File: src/rtl/pl_hazard_ctrl_pkg.sv
// Shared encodings for the pipeline hazard/forwarding controller.
package pl_pkg;
  localparam int REG_AW_DEF = 5;

  localparam logic [1:0] FWD_RF   = 2'b00;
  localparam logic [1:0] FWD_EALU = 2'b01;
  localparam logic [1:0] FWD_MALU = 2'b10;
  localparam logic [1:0] FWD_MMO  = 2'b11;

  typedef enum logic [1:0] {
    MD_IDLE = 2'd0,
    MD_BUSY = 2'd1,
    MD_WB   = 2'd2
  } md_state_e;
endpackage

File: src/rtl/pl_hazard_ctrl_fwd_sel.sv
// Per-operand forward selector: youngest producer wins, x0 never forwards.
module pl_fwd_sel
  import pl_pkg::*;
#(
  parameter int REG_AW   = REG_AW_DEF,
  parameter int LD_EXTRA = 0
) (
  input  logic [REG_AW-1:0] rs,
  input  logic              rs_used,
  input  logic [REG_AW-1:0] e_rd,
  input  logic              e_wreg,
  input  logic              e_m2reg,
  input  logic [REG_AW-1:0] m_rd,
  input  logic              m_wreg,
  input  logic              m_m2reg,
  output logic [1:0]        fwd
);
  always_comb begin
    fwd = FWD_RF;
    if (rs_used && rs != '0) begin
      if (e_wreg && !e_m2reg && e_rd == rs) fwd = FWD_EALU;
      else if (m_wreg && m_rd == rs) begin
        // With the extra load stage, load data is only taken from the regfile.
        if (!m_m2reg)           fwd = FWD_MALU;
        else if (LD_EXTRA == 0) fwd = FWD_MMO;
      end
    end
  end
endmodule

File: src/rtl/pl_hazard_ctrl.sv
// Hazard/forwarding controller: load-use and MD stalls, branch flush,
// one outstanding multi-cycle mul/div, saturating stall counter.
module pl_hazard_ctrl
  import pl_pkg::*;
#(
  parameter int REG_AW   = REG_AW_DEF,
  parameter int MD_LAT   = 8,
  parameter int LD_EXTRA = 0,
  parameter int SCNT_W   = 16
) (
  input  logic              clk,
  input  logic              clrn,
  input  logic [REG_AW-1:0] d_rs1,
  input  logic [REG_AW-1:0] d_rs2,
  input  logic              d_use1,
  input  logic              d_use2,
  input  logic [REG_AW-1:0] d_rd,
  input  logic              d_wreg,
  input  logic              d_md,
  input  logic [REG_AW-1:0] e_rd,
  input  logic [REG_AW-1:0] m_rd,
  input  logic              e_wreg,
  input  logic              e_m2reg,
  input  logic              m_wreg,
  input  logic              m_m2reg,
  input  logic              br_taken,
  output logic [1:0]        fwda,
  output logic [1:0]        fwdb,
  output logic              wpcir,
  output logic              d_bubble,
  output logic              f_flush,
  output logic              md_start,
  output logic              md_busy,
  output logic [REG_AW-1:0] md_rd,
  output logic              md_wb,
  output logic [SCNT_W-1:0] stall_cnt
);
  localparam int CNT_W = 6;

  logic [1:0][REG_AW-1:0] rs;
  logic [1:0]             used;
  logic [1:0][1:0]        fwd;

  md_state_e         state_q, state_d;
  logic [CNT_W-1:0]  cnt_q, cnt_d;
  logic [REG_AW-1:0] md_rd_q, md_rd_d;
  logic [SCNT_W-1:0] scnt_q, scnt_d;
  logic              md_busy_q, md_busy_d;
  logic              md_wb_q, md_wb_d;

  logic md_act, ld_haz, md_raw, md_waw, md_struct, stall;

  assign rs   = {d_rs2, d_rs1};
  assign used = {d_use2, d_use1};
  assign fwda = fwd[0];
  assign fwdb = fwd[1];

  for (genvar i = 0; i < 2; i++) begin : g_fwd
    pl_fwd_sel #(.REG_AW(REG_AW), .LD_EXTRA(LD_EXTRA)) u_sel (
      .rs(rs[i]), .rs_used(used[i]),
      .e_rd(e_rd), .e_wreg(e_wreg), .e_m2reg(e_m2reg),
      .m_rd(m_rd), .m_wreg(m_wreg), .m_m2reg(m_m2reg),
      .fwd(fwd[i])
    );
  end

  function automatic logic hit(input logic u, input logic [REG_AW-1:0] r,
                               input logic [REG_AW-1:0] rd);
    return u && r != '0 && r == rd;
  endfunction

  // md_raw covers the WB cycle too: the regfile does not write through.
  always_comb begin
    md_act = state_q != MD_IDLE;
    ld_haz = 1'b0;
    md_raw = 1'b0;
    for (int i = 0; i < 2; i++) begin
      ld_haz = ld_haz | (e_wreg & e_m2reg & hit(used[i], rs[i], e_rd));
      if (LD_EXTRA != 0)
        ld_haz = ld_haz | (m_wreg & m_m2reg & hit(used[i], rs[i], m_rd));
      md_raw = md_raw | (md_act & hit(used[i], rs[i], md_rd_q));
    end
    md_waw    = md_act & d_wreg & (d_rd == md_rd_q) & (d_rd != '0);
    md_struct = d_md & md_act;
    stall     = ld_haz | md_raw | md_waw | md_struct;
  end

  assign wpcir    = br_taken | ~stall;
  assign d_bubble = br_taken | stall;
  assign f_flush  = br_taken;
  assign md_start = d_md & ~stall & ~br_taken;

  always_comb begin
    state_d = state_q;
    cnt_d   = cnt_q;
    md_rd_d = md_rd_q;
    scnt_d  = scnt_q;
    case (state_q)
      MD_IDLE: if (md_start) begin
        state_d = MD_BUSY;
        cnt_d   = CNT_W'(MD_LAT - 1);
        md_rd_d = d_rd;
      end
      MD_BUSY: begin
        cnt_d = cnt_q - CNT_W'(1);
        if (cnt_q == CNT_W'(1)) state_d = MD_WB;
      end
      MD_WB:   state_d = MD_IDLE;
      default: state_d = MD_IDLE;
    endcase
    if (stall && !br_taken && scnt_q != {SCNT_W{1'b1}})
      scnt_d = scnt_q + SCNT_W'(1);
    md_busy_d = state_d != MD_IDLE;
    md_wb_d   = state_d == MD_WB;
  end

  always_ff @(posedge clk or negedge clrn) begin
    if (!clrn) begin
      state_q   <= MD_IDLE;
      cnt_q     <= '0;
      md_rd_q   <= '0;
      scnt_q    <= '0;
      md_busy_q <= 1'b0;
      md_wb_q   <= 1'b0;
    end else begin
      state_q   <= state_d;
      cnt_q     <= cnt_d;
      md_rd_q   <= md_rd_d;
      scnt_q    <= scnt_d;
      md_busy_q <= md_busy_d;
      md_wb_q   <= md_wb_d;
    end
  end

  assign md_busy   = md_busy_q;
  assign md_wb     = md_wb_q;
  assign md_rd     = md_rd_q;
  assign stall_cnt = scnt_q;
endmodule

File: config.mk
export PLATFORM = ihp-sg13g2
export DESIGN_NAME = pl_hazard_ctrl
export DESIGN_NICKNAME = d
export VERILOG_FILES = /design/src/rtl/pl_hazard_ctrl_pkg.sv /design/src/rtl/pl_hazard_ctrl_fwd_sel.sv /design/src/rtl/pl_hazard_ctrl.sv
export SDC_FILE = /design/constraint.sdc
export NUM_CORES = 1
export LEC_CHECK = 0
export BUFFER_PORTS_ARGS = -buffer_cell sg13g2_buf_4
export CORE_MARGIN = 20
export CORE_UTILIZATION = 47
export CTS_CLUSTER_DIAMETER = 50
export CTS_CLUSTER_SIZE = 5
export DETAILED_ROUTE_END_ITERATION = 12
export PLACE_DENSITY = 0.77
export SLEW_MARGIN = 20
export SYNTH_ARGS = -nofsm -noshare
export SYNTH_HDL_FRONTEND = slang
export SYNTH_SLANG_ARGS = --single-unit
File: constraint.sdc
create_clock -name clk -period 1.2 [get_ports clk]
set_input_delay 0.12 -clock clk [delete_from_list [all_inputs] [get_ports clk]]
set_output_delay 0.12 -clock clk [all_outputs]
set_load 0.05 [all_outputs]
Yosys cells after proc, flatten, opt, wreduce, memory -nomap -nowiden
Index checks and enable logic that the tools add are counted.
{"block": "totals", "register_bits": 31, "out_inout_bits": 31, "word_cells": 78}
{"block": "classes", "n_addsub": 2, "eq_ne": 14, "mux": 12, "n_bitwise": 20, "n_reduce_logical": 24}
{"operator": "$eq A5 B5 Y1", "count": 9}
{"operator": "$add A16 B1 Y16 const B", "count": 1}
{"operator": "$mux W2", "count": 8}
{"operator": "$ne A16 B16 Y1 const B", "count": 1}
{"operator": "$reduce_bool A5 Y1", "count": 3}
{"operator": "$logic_and A1 B1 Y1", "count": 13}
{"operator": "$pmux W6 S2", "count": 1}
{"operator": "$and A1 B1 Y1", "count": 11}
{"operator": "$or A1 B1 Y1", "count": 7}
{"operator": "$eq A6 B1 Y1 const B", "count": 1}
{"operator": "$mux W6", "count": 1}
{"operator": "$reduce_bool A2 Y1", "count": 3}
{"operator": "$sub A6 B1 Y6 const B", "count": 1}
{"operator": "$pmux W2 S2", "count": 1}
{"operator": "$reduce_and A2 Y1", "count": 2}
{"operator": "$eq A2 B1 Y1 const B", "count": 1}
{"operator": "$eq A2 B2 Y1 const B", "count": 1}
{"operator": "$logic_not A1 Y1", "count": 2}
{"operator": "$logic_not A2 Y1", "count": 1}
{"operator": "$ne A2 B2 Y1 const B", "count": 1}
{"operator": "$not A1 Y1", "count": 2}
{"operator": "$mux W1", "count": 1}

Depth between registers and ports, before layout
Gate-level depths: netlist of run 1.
{"block": "logic_depth", "depth_word": 14, "ltp_mapped": 10, "ltp_nobuf": 9}

Cells and area by module
From an unflattened synthesis of run 1, not the netlist that was laid out.
{"block": "unflattened", "cells_unflattened": 234, "area_unflattened_um2": 3793.9}
{"mod": "pl_hazard_ctrl", "n_inst": 1, "cells_each": 190, "area_per_inst_um2": 3245.9, "seq_area_each_um2": 1469.7}
{"mod": "pl_fwd_sel", "n_inst": 2, "cells_each": 22, "area_per_inst_um2": 274.0, "seq_area_each_um2": 0.0}

Worst setup path after synthesis of run 1
Ideal clock, no wire load.
{"block": "synth_path", "kind": "register to register", "start": "register md_rd_q[4] (netlist: md_rd[4])", "end": "register scnt_q[14] (netlist: stall_cnt[14])", "setup_ns": 0.124, "arrival_time_ns": 1.359, "required_time_ns": 1.076, "setup_slack_ns": -0.283, "stages_incl_launch_ff": 9, "cell_sequence": "dfrbpq_1 xnor2_1 nand3_1 or4_1 nand4_1 a22oi_1 buf_4 nor4_1 mux2_1"}
{"block": "synth_via", "elab_chain_cells": 9}
{"element": "start: declaration", "line": "pl_hazard_ctrl.sv:46", "rtl": "logic [REG_AW-1:0] md_rd_q, md_rd_d;"}
{"element": "start signal: assignment", "line": "pl_hazard_ctrl.sv:128", "rtl": "md_rd_q <= md_rd_d;"}
{"element": "$eq A5 B5 Y1", "line": "pl_hazard_ctrl.sv:69", "rtl": "return u && r != '0 && r == rd;"}
{"element": "$logic_and A1 B1 Y1", "line": "pl_hazard_ctrl.sv:69"}
{"element": "$and A1 B1 Y1", "line": "pl_hazard_ctrl.sv:81", "rtl": "md_raw = md_raw | (md_act & hit(used[i], rs[i], md_rd_q));"}
{"element": "$or A1 B1 Y1", "line": "pl_hazard_ctrl.sv:81"}
{"element": "$or A1 B1 Y1", "line": "pl_hazard_ctrl.sv:85", "rtl": "stall = ld_haz | md_raw | md_waw | md_struct;"}
{"element": "$or A1 B1 Y1 (*) (2 in series)", "line": "pl_hazard_ctrl.sv:85"}
{"element": "$logic_and A1 B1 Y1 (*) (2 in series)", "line": "pl_hazard_ctrl.sv:111", "rtl": "if (stall && !br_taken && scnt_q != {SCNT_W{1'b1}})"}
{"element": "end signal: assignment", "line": "pl_hazard_ctrl.sv:129", "rtl": "scnt_q <= scnt_d;"}
{"element": "end: declaration", "line": "pl_hazard_ctrl.sv:47", "rtl": "logic [SCNT_W-1:0] scnt_q, scnt_d;"}
Every way passes the cells marked *; elsewhere a longest branch is shown, timed or not.
A chain may end at the register's enable or synchronous reset.

Worst setup path after layout of run 1
{"block": "layout_path", "start": "register md_rd_q[4] (netlist: md_rd[4])", "end": "register scnt_q[4] (netlist: stall_cnt[4])"}
Same word-level chain as after synthesis.

==> metrics.md, run 1 <==
| Metric | Value |
|---|---|
| Status | finished with violations |
| Violated checks | setup timing |
| Prevailing post-synth register cell | dfrbpq_1 |
| Antenna cells | 0 |
| VDD IR max | 0.0108 V |
| Final WL | 8770 um |
| Worst-path fanout max | 8 |
| Max-fanout violation count | 0 |
| Final setup fails | 23 |
| Sink Count | 30 |
| Root buf cell | buf_4 |
| Htree depth | 3 |
| Slew @ Worst Pin | 0.230 ns |
| DR WL/cell | 25.0 um |
| Total GRT Usage | 0.0782 |
| FF+latch count, synth | 30 |
| Core Area | 6740 um2 |
| Top cell type by total area after synthesis | dfrbpq_1 |
| Worst-path clk slew | 0.04 ns |
| Final hold vios | 0 |
| Num rows | 21 |
| Final instance area | 5480 um2 |
| Commonest cells in the netlist | dfrbpq_1, xor2_1, xnor2_1 |
| Max Cap Violations | 0 |
| Die Ht | 125 um |
| Initial Util | 0.508 |
| Post-synthesis sequential area ratio | 0.429 |
| Die Width | 125 um |
| CP Data Arrival Time | 1.47 ns |
| RSZ-0062 raised after global routing | true |
| Netlist Area Pre-Place | 3430 um2 |
| CTS Hold Bufs | 0 |
| Slew margin rel. | 0.908 |
| # IOs | 67 |
| Nets@finish | 383 |
| Crit path capture type | flip-flop |
| DRC errors left | 0 |
| Fin crit period | 1.37 ns |
| Metal3 WL post-DR | 3530 um |
| Post-synthesis cell count | 200 |
| Initial DRC Count | 46 |
| Port Buf Inserts | 66 |
| Routed wl Metal4 | 115 um |
| Syn avg cell area | 17.1 um2 |
| Final slew viol count | 0 |
| Fraction of layout cells with a size suffix above 1 | 0.336 |
| Initial antenna violation count | 0 |
| CTS tree | built |
| Pwr per Cell Area | 795 nW/um2 |
| WL Metal2 | 5120 um |
| Largest net degree at the start of global routing | 9 |
| Setup slack after layout | -0.175 ns |
| First-pass GRT wire length | 13500 um |
| Final GP Congestion | 0.531 |
| Tapcell count | 0 |
| Total CTS buffers | 9 |
| Most frequent cell after synthesis | dfrbpq_1 |
| Final clock skew | 0.00664 ns |
| Largest cells by area after synthesis | dfrbpq_1, xor2_1, xnor2_1 |
| R2R cell count | 10 |
| Metal3 GRT Util | 0.115 |
| Leakage Power | 132 nW |
| Die area | 15700 um2 |
| GRT busiest layer | Metal2 |
| Hpwl dp | 6760 um |
| Clk Latency, worst-skew pair | 0.22 ns |
| Yosys cell types | 29 |
| GRT overflow | 0 |
| Grt Metal2 use | 0.210 |
| WP data required | 1.29 ns |
| Post-synth net total | 236 |
| Fin crit share | 1.15 |
| Drt via density | 5.42 |
| Synth top area share | 0.429 |
| Placed Area | 4950 um2 |
| Antenna Nets Post-Route | 0 |
| Metal4 GRT Util | 0 |
| Critical Setup Path Class | reg -> reg |
| Vias post-DR | 1904 |
| Final core utilization | 0.813 |
| Fmax | 727 MHz |
| HP Class | in -> async |
| Flop-to-flop setup slack | -0.17 ns |
| Layout fillers | 263 |
| Vias in the first global route | 2033 |
| Critical path launch point type | flip-flop |
| Ys Warns | 1 |
| Clk buf depth | 2 |
| Layout overhead on the synthesized area | 59.9% |
| Initial DRT Pass Iterations | 4 |
[stage by stage]
step	worst slack [ns]	hold slack [ns]	power, mW	TNS (ns)	instances
3_3_place_gp	-0.222	0.281	3.58	-4.21	327
5_1_grt	-0.256	0.0949	4.56	-4.68	351
6_report	-0.175	0.111	4.35	-2.68	351
4_1_cts	-0.150	0.106	4.34	-1.92	349
2_1_floorplan	-0.139	0.217	2.94	-1.69	200
3_5_place_dp	-0.278	0.283	3.63	-5.16	327
[area by class of cell]
class                      instances  area, um2  share of cell area
clock inverter                     2       10.9             0.00199
inverter                           7       39.9             0.00728
multi-input combinational        158       1930               0.353
timing repair buffer             141       1850               0.338
sequential                        30       1490               0.271
clock buffer                      13        160              0.0291
[kinds of logic (layout without fill, tap and decap cells)]
family / after synthesis / after routing / share of synthesized area
flops: 30 / 30 / 0.429
xor+xnor: 47 / 47 / 0.199
simple gates: 87 / 87 / 0.245
compound gates: 16 / 16 / 0.0487
mux: 8 / 8 / 0.0424
buf+inv: 12 / 163 / 0.0360
[report_power, final]
group          total [mW]  switching (mW)  internal, mW
registers            1.98           0.171          1.80
logic                1.82           0.919         0.900
clock network       0.559           0.243         0.316
total                4.35            1.33          3.02
[placed cells by master (no fill, tap or decap), types with 3 or more instances in the layout]
cell      instances
buf_1            64
dfrbpq_2          9
dfrbpq_1         21
and2_1            3
and4_1            4
a21o_1            4
buf_8             9
or4_1             3
nor3_1            3
buf_16            6
nand2b_1          7
nor2_2            7
nand3_1          12
buf_2             5
xnor2_1          19
inv_1             8
nor3_2            4
nand3b_1          6
buf_4            70
a21oi_1           3
nand4_1           7
xor2_1           28
nor2_1            7
nor4_2            3
nand2_1          10
mux2_1            8
o21ai_1           6
[critical path, cell delays in order (launching register included)]
cell	delay (ns)
dfrbpq_2	0.21
xor2_1	0.10
nor3_1	0.13
nand4_1	0.15
nand4_1	0.10
a22oi_1	0.10
buf_8	0.11
buf_8	0.08
buf_16	0.07
nand3b_1	0.11
xnor2_1	0.10
[what timing repair did]
action / CTS / global route
cloned: 0 / 0
setup endpoints to repair: 18 / 30
pin swaps: 16 / 10
resized for setup: 19 / 11
setup buffers: 7 / 5
[metal layers]
layer   share of wire  up-vias
Metal1              -     1014
Metal2           0.58      862
Metal3           0.40       26
Metal4          0.013        2
Metal5        0.00046        -
[final timing paths]
kind / start / to
setup / recovery: md_rd[4] / stall_cnt[4]
hold reg to reg: stall_cnt[6] / stall_cnt[6]
max in group asynchronous: clrn / stall_cnt[11]
setup reg to reg: md_rd[4] / stall_cnt[4]
min in group clk: d_rd[3] / md_rd[3]
hold / removal: clrn / cnt_q[0]
[sequential cells by signal (all words and copies together), names as in the netlist]
register and count:
md_busy 1, stall_cnt 16, md_wb 1, cnt_q 6, state_q 1, md_rd 5
Note: power is estimated with default switching activity, not from simulation.
==> run 2, diff against run 1 <==
--- a/config.mk
+++ b/config.mk
@@ -7,7 +7,7 @@
 export LEC_CHECK = 0
 export BUFFER_PORTS_ARGS = -buffer_cell sg13g2_buf_4
 export CORE_MARGIN = 20
-export CORE_UTILIZATION = 47
+export CORE_UTILIZATION = 48
 export CTS_CLUSTER_DIAMETER = 50
 export CTS_CLUSTER_SIZE = 5
 export DETAILED_ROUTE_END_ITERATION = 12
@@ -15,4 +15,5 @@
 export SLEW_MARGIN = 20
 export SYNTH_ARGS = -nofsm -noshare
 export SYNTH_HDL_FRONTEND = slang
+export SYNTH_HIERARCHICAL = 1
 export SYNTH_SLANG_ARGS = --single-unit
==> run 2 against run 1 <==
Compared with the run above: the flow still finishes with violations (setup timing); total power increased by 9.5%; sequential cell count unchanged; synthesized cell count increased by 17%; combinational power increased by 16%; highest routed layer unchanged; die area increased by 5.7%.
==> metrics.md, run 2 <==
| Metric | Value |
|---|---|
| CP Data Arrival Time | 1.51 ns |
| Layout overhead on the synthesized area | 61.8% |
| Routed wl Metal4 | 444 um |
| DR WL/cell | 27.6 um |
| Synth top area share | 0.387 |
| # IOs | 67 |
| Die Width | 129 um |
| Final slew viol count | 0 |
| Setup slack after layout | -0.219 ns |
| Largest cells by area after synthesis | dfrbpq_1, xor2_1, xnor2_1 |
| Commonest cells in the netlist | xor2_1, dfrbpq_1, nand2_1 |
| Commonest non-fill, non-tap cell in the layout | buf_1 |
| Highest metal used | Metal5 |
| Metal3 WL post-DR | 4230 um |
| Fin crit share | 1.18 |
| Total CTS buffers | 9 |
| Initial Util | 0.517 |
| CTS Hold Bufs | 0 |
| Clk buf depth | 2 |
| Sink Count | 30 |
| Status | finished with violations |
| Final clock skew | 0.00648 ns |
| Syn avg cell area | 16.2 um2 |
| Max-fanout violation count | 0 |
| Worst-path fanout max | 6 |
| Tapcell count | 0 |
| DRC errors left | 0 |
| Top cell type by total area after synthesis | dfrbpq_1 |
| Die area | 16600 um2 |
| Number of flip-flops in the largest register | 16 |
| Post-synthesis cell count | 234 |
| Clk Latency, worst-skew pair | 0.22 ns |
| Final hold vios | 0 |
| First-pass GRT wire length | 15600 um |
| Initial DRC Count | 148 |
| Hold slack | 0.102 ns |
| Root buf cell | buf_4 |
| Slew margin rel. | 0.871 |
| Worst-path clk slew | 0.04 ns |
| WP data required | 1.29 ns |
| Critical path launch point type | flip-flop |
| Pwr per Cell Area | 777 nW/um2 |
| Largest net degree at the start of global routing | 9 |
| Drt via density | 6.02 |
| RSZ-0062 raised after global routing | true |
| Core Area | 7340 um2 |
| Final GP Congestion | 0.495 |
| Worst R2R End | stall_cnt[8] |
| Hpwl dp | 7780 um |
| Total GRT Usage | 0.0855 |
| Fmax | 705 MHz |
| Initial antenna violation count | 0 |
| Yosys cell types | 33 |
| Crit Reg-Reg Startpoint | md_rd[1] |
| Port Buf Inserts | 66 |
| Num rows | 22 |
| Post-synthesis sequential area ratio | 0.387 |
| Initial DRT Pass Iterations | 4 |
| Dpl cells | 359 |
| Ys Warns | 5 |
| FF+latch count, synth | 30 |
| Post-synth net total | 270 |
| TNS Setup | -3.48 ns |
| Violated checks | setup timing |
| Nets@finish | 432 |
| Commonest non-fill, non-tap cells in the layout | buf_1, buf_4, xor2_1 |
| WL Metal2 | 6350 um |
| Antenna cells | 0 |
| Vias post-DR | 2414 |
| Flop-to-flop setup slack | -0.22 ns |
| HP Class | in -> async |
| Slew @ Worst Pin | 0.324 ns |
| Die Ht | 129 um |
| Finished Layout Cells | 401 |
| GRT overflow | 0 |
| Leakage Power | 138 nW |
| Fraction of layout cells with a size suffix above 1 | 0.349 |
| Max Cap Violations | 0 |
| Htree depth | 3 |
| Prevailing post-synth register cell | dfrbpq_1 |
| Most frequent cell after synthesis | xor2_1 |
| Final WL | 11100 um |
| Antenna Nets Post-Route | 0 |
| Vias in the first global route | 2338 |
| Netlist Area Pre-Place | 3790 um2 |
| Critical Setup Path Class | reg -> reg |
| R2R cell count | 8 |
| VDD IR max | 0.0150 V |
| Crit path capture type | flip-flop |
| Total power | 4.77 mW |
| CTS tree | built |
| Final setup fails | 24 |
| Fin crit period | 1.42 ns |
run 2: changes by cell type in the layout (fill, tap and decap cells not counted), moves of 6 or more:
| cell | previous run | this run |
|---|---|---|
| nand3b_1 | 6 | 0 |
| nand2_1 | 10 | 17 |
| a21oi_1 | 3 | 9 |
| nor4_2 | 3 | 9 |
| xor2_1 | 28 | 36 |
| buf_1 | 64 | 75 |
| inv_1 | 8 | 17 |
| a221oi_1 | 0 | 6 |
run 2: timing repair:
action | in CTS | in global routing
setup buffers | 15 | 15
hold endpoints to repair | 0 | 0
gates cloned | 0 | 0
setup endpoints to repair | 21 | 29
gates resized for setup | 24 | 27
pin swaps | 22 | 27
run 2: where the power goes:
| part | internal, mW | switching, mW | total [mW] |
|---|---|---|---|
| Sequential | 1.85 | 0.204 | 2.06 |
| Clock | 0.325 | 0.260 | 0.586 |
| Combinational | 0.964 | 1.16 | 2.12 |
| Total | 3.14 | 1.62 | 4.77 |
run 2: cell families (layout without fill, tap and decap cells):
kind of cell / count (synthesis) / count (layout) / share of synthesized area
AOI/OAI and AO/OA: 31 / 31 / 0.0861
DFF: 30 / 30 / 0.387
and+or+nand+nor: 92 / 92 / 0.246
xor gates and xnor gates: 53 / 53 / 0.203
muxes: 7 / 7 / 0.0335
buffers and inverters: 21 / 188 / 0.0440
run 2: metrics by stage:
step,utilization,cell area [um2],setup WS [ns]
floorplan,-,3870,-0.164
finish,0.836,6140,-0.219
CTS,0.786,5770,-0.203
global route,0.836,6140,-0.271
global placement,0.715,5250,-0.178
detailed placement,0.715,5250,-0.211
run 2: cell type report:
| type | instances | area, um2 |
|---|---|---|
| clock buffers | 14 | 167 |
| repair buffers | 157 | 2100 |
| flip-flops and latches | 30 | 1490 |
| clock inverters | 2 | 10.9 |
| multi-input cells | 183 | 2280 |
| inverters | 15 | 81.6 |
| fillers | 263 | 1210 |
run 2: per-layer routing:
layer   global-route usage  vias up
Metal2               0.237     1160
Metal4                   0        2
Metal1                   -     1172
Metal5                   0        -
Metal3               0.119       80
run 2: critical path, cell delays in order, from the launching register on:
cell and delay [ns]:
dfrbpq_2 0.21, or2_1 0.11, a221oi_1 0.15, nand3_1 0.14, a21oi_2 0.09, o21ai_1 0.11, buf_8 0.11, nor4_1 0.22
xor2_1 0.16
run 2: worst max-delay path by stage:
| stage | depth (start not counted) | start | to |
|---|---|---|---|
| after floorplan | 8 | stall_cnt[1] | stall_cnt[12] |
| after global placement | 10 | d_rs1[2] | stall_cnt[14] |
| after detailed placement | 10 | d_rs1[2] | stall_cnt[14] |
| after CTS | 8 | md_rd[1] | wpcir |
| after global routing | 8 | md_rd[2] | wpcir |
| final | 8 | md_rd[1] | stall_cnt[8] |
==> run 3, diff against run 2 <==
--- a/config.mk
+++ b/config.mk
@@ -6,12 +6,13 @@
 export NUM_CORES = 1
 export LEC_CHECK = 0
 export BUFFER_PORTS_ARGS = -buffer_cell sg13g2_buf_4
+export CAP_MARGIN = 0
 export CORE_MARGIN = 20
-export CORE_UTILIZATION = 48
+export CORE_UTILIZATION = 58
 export CTS_CLUSTER_DIAMETER = 50
 export CTS_CLUSTER_SIZE = 5
 export DETAILED_ROUTE_END_ITERATION = 12
-export PLACE_DENSITY = 0.77
+export PLACE_DENSITY = 0.88
 export SLEW_MARGIN = 20
 export SYNTH_ARGS = -nofsm -noshare
 export SYNTH_HDL_FRONTEND = slang
==> constraint.sdc (replaced) <==
create_clock -name clk -period 1.75 [get_ports clk]
set_input_delay 0.175 -clock clk [delete_from_list [all_inputs] [get_ports clk]]
set_output_delay 0.175 -clock clk [all_outputs]
set_load 0.05 [all_outputs]
==> run 3 against run 2 <==
Compared with the run above: the run now ends clean; utilization decreased by 3.4 points; register-to-register slack better by 0.39 ns; sequential share of layout area increased by 5.8 points; combinational power is 48% lower; critical path depth shrank 1; via count shrank 20%; clock power decreased by 40%; wire length down 24%; non-clock buffer count fell by 82; global-route usage shrank 0.26 points; highest routed layer is now Metal4.
==> metrics.md, run 3 (synthesis gave the netlist of run 2 again) <==
| Metric | Value |
|---|---|
| Pwr per Cell Area | 589 nW/um2 |
| Clk buf depth | 2 |
| Final setup fails | 0 |
| Layout overhead on the synthesized area | 28.8% |
| Final slew viol count | 0 |
| Sink Count | 30 |
| Final WL | 8410 um |
| GRT busiest layer | Metal2 |
| Crit Reg-Reg Startpoint | stall_cnt[3] |
| Die Ht | 121 um |
| Port Buf Inserts | 66 |
| DRC errors left | 0 |
| Grt Metal2 use | 0.234 |
| Metal4 GRT Util | 0 |
| Initial Util | 0.622 |
| R2R cell count | 8 |
| Setup WS pre-CTS | 0.0939 ns |
| Final core utilization | 0.801 |
| Fraction of layout cells with a size suffix above 1 | 0.290 |
| Worst-path fanout max | 7 |
| Die area | 14600 um2 |
| Metal3 GRT Util | 0.113 |
| Clk Latency, worst-skew pair | 0.22 ns |
| Total CTS buffers | 9 |
| Num rows | 20 |
| Max Cap Violations | 0 |
| Antenna Nets Post-Route | 0 |
| Fmax | 631 MHz |
| CP Data Arrival Time | 1.41 ns |
| Critical path launch point type | flip-flop |
| Final GP Congestion | 0.484 |
| DR WL/cell | 26.8 um |
| GRT overflow | 0 |
| Slew @ Worst Pin | 0.352 ns |
| Total GRT Usage | 0.0829 |
| Commonest non-fill, non-tap cells in the layout | buf_4, xor2_1, dfrbpq_1, nand2_1 |
| Critical Setup Path Class | reg -> out |
| First-pass GRT wire length | 13100 um |
| VDD IR max | 0.00543 V |
| Vias in the first global route | 1950 |
| Slew margin rel. | 0.859 |
| Number of flip-flops in the largest register | 16 |
| Placed Area | 4730 um2 |
| Tapcell count | 0 |
| Final clock skew | 0.00733 ns |
| Nets@finish | 350 |
| Layout fillers | 264 |
| Initial antenna violation count | 0 |
| Commonest non-fill, non-tap cell in the layout | buf_4 |
| Core Area | 6100 um2 |
| HP Class | in -> async |
| # IOs | 67 |
| Worst-path clk slew | 0.04 ns |
| Max-fanout violation count | 0 |
| Status | finished, final reports clean |
| Flop-to-flop setup slack | 0.17 ns |
| WP data required | 1.57 ns |
| Crit path capture type | output pin |
| Root buf cell | buf_4 |
| Htree depth | 3 |
| Setup slack after layout | 0.165 ns |
| Drt via density | 6.18 |
| Hold slack | 0.152 ns |
| Final instance area | 4890 um2 |
| Fin crit period | 1.59 ns |
| RSZ-0062 raised after global routing | false |
| CTS tree | built |
| TNS Setup | 0 ns |
| Antenna cells | 0 |
| Leakage Power | 110 nW |
| Final hold vios | 0 |
| Initial DRC Count | 108 |
| Vias post-DR | 1940 |
| Worst R2R End | stall_cnt[3] |
| Largest net degree at the start of global routing | 9 |
| Initial DRT Pass Iterations | 4 |
| Fin crit share | 0.906 |
| Hpwl dp | 6910 um |
| Die Width | 121 um |
run 3: worst max-delay path by stage:
stage	from	endpoint	slack [ns]	cells past startpoint
finish	md_rd[2]	wpcir	0.16	7
global route	md_rd[2]	wpcir	0.02	7
CTS	md_rd[2]	stall_cnt[3]	0.08	8
global placement	d_rs1[1]	wpcir	0.21	8
detailed placement	d_rs2[1]	stall_cnt[3]	0.09	9
floorplan	stall_cnt[1]	stall_cnt[12]	0.27	8
run 3: critical path, stage by stage, from the launching register on:
cell and delay [ns]:
dfrbpq_1 0.24, xor2_1 0.13, nor3_1 0.12, nand4_1 0.18
o21ai_1 0.09, o21ai_1 0.13, buf_1 0.16, buf_4 0.14
run 3: where the power goes:
group	internal (mW)	total, mW	switching [mW]
Combinational	0.457	1.10	0.645
Sequential	1.25	1.42	0.177
Clock	0.191	0.353	0.162
run 3: layout make-up:
| class | instances | area (um2) | area share |
|---|---|---|---|
| Inverter | 15 | 81.6 | 0.0167 |
| Multi-Input combinational cell | 183 | 2170 | 0.444 |
| Sequential cell | 30 | 1470 | 0.301 |
| Clock buffer | 9 | 131 | 0.0267 |
| Clock inverter | 2 | 10.9 | 0.00223 |
| Timing Repair Buffer | 75 | 1030 | 0.210 |
run 3: stage by stage:
stage,power (mW),cells
6_report,2.88,314
3_3_place_gp,2.50,302
5_1_grt,3.02,314
2_1_floorplan,2.12,234
3_5_place_dp,2.53,302
4_1_cts,2.89,313
run 3: what timing repair did:
| action | CTS | global route |
|---|---|---|
| setup buffers | 0 | 1 |
| resized for setup | 0 | 1 |
| setup endpoints to repair | 0 | 2 |
| hold buffers | 0 | 0 |
run 3: layer usage:
metal | up-vias | routed length, um
Metal4 | 0 | 174
Metal2 | 898 | 4730
Metal5 | - | 0
Metal3 | 39 | 3510
Metal1 | 1003 | -
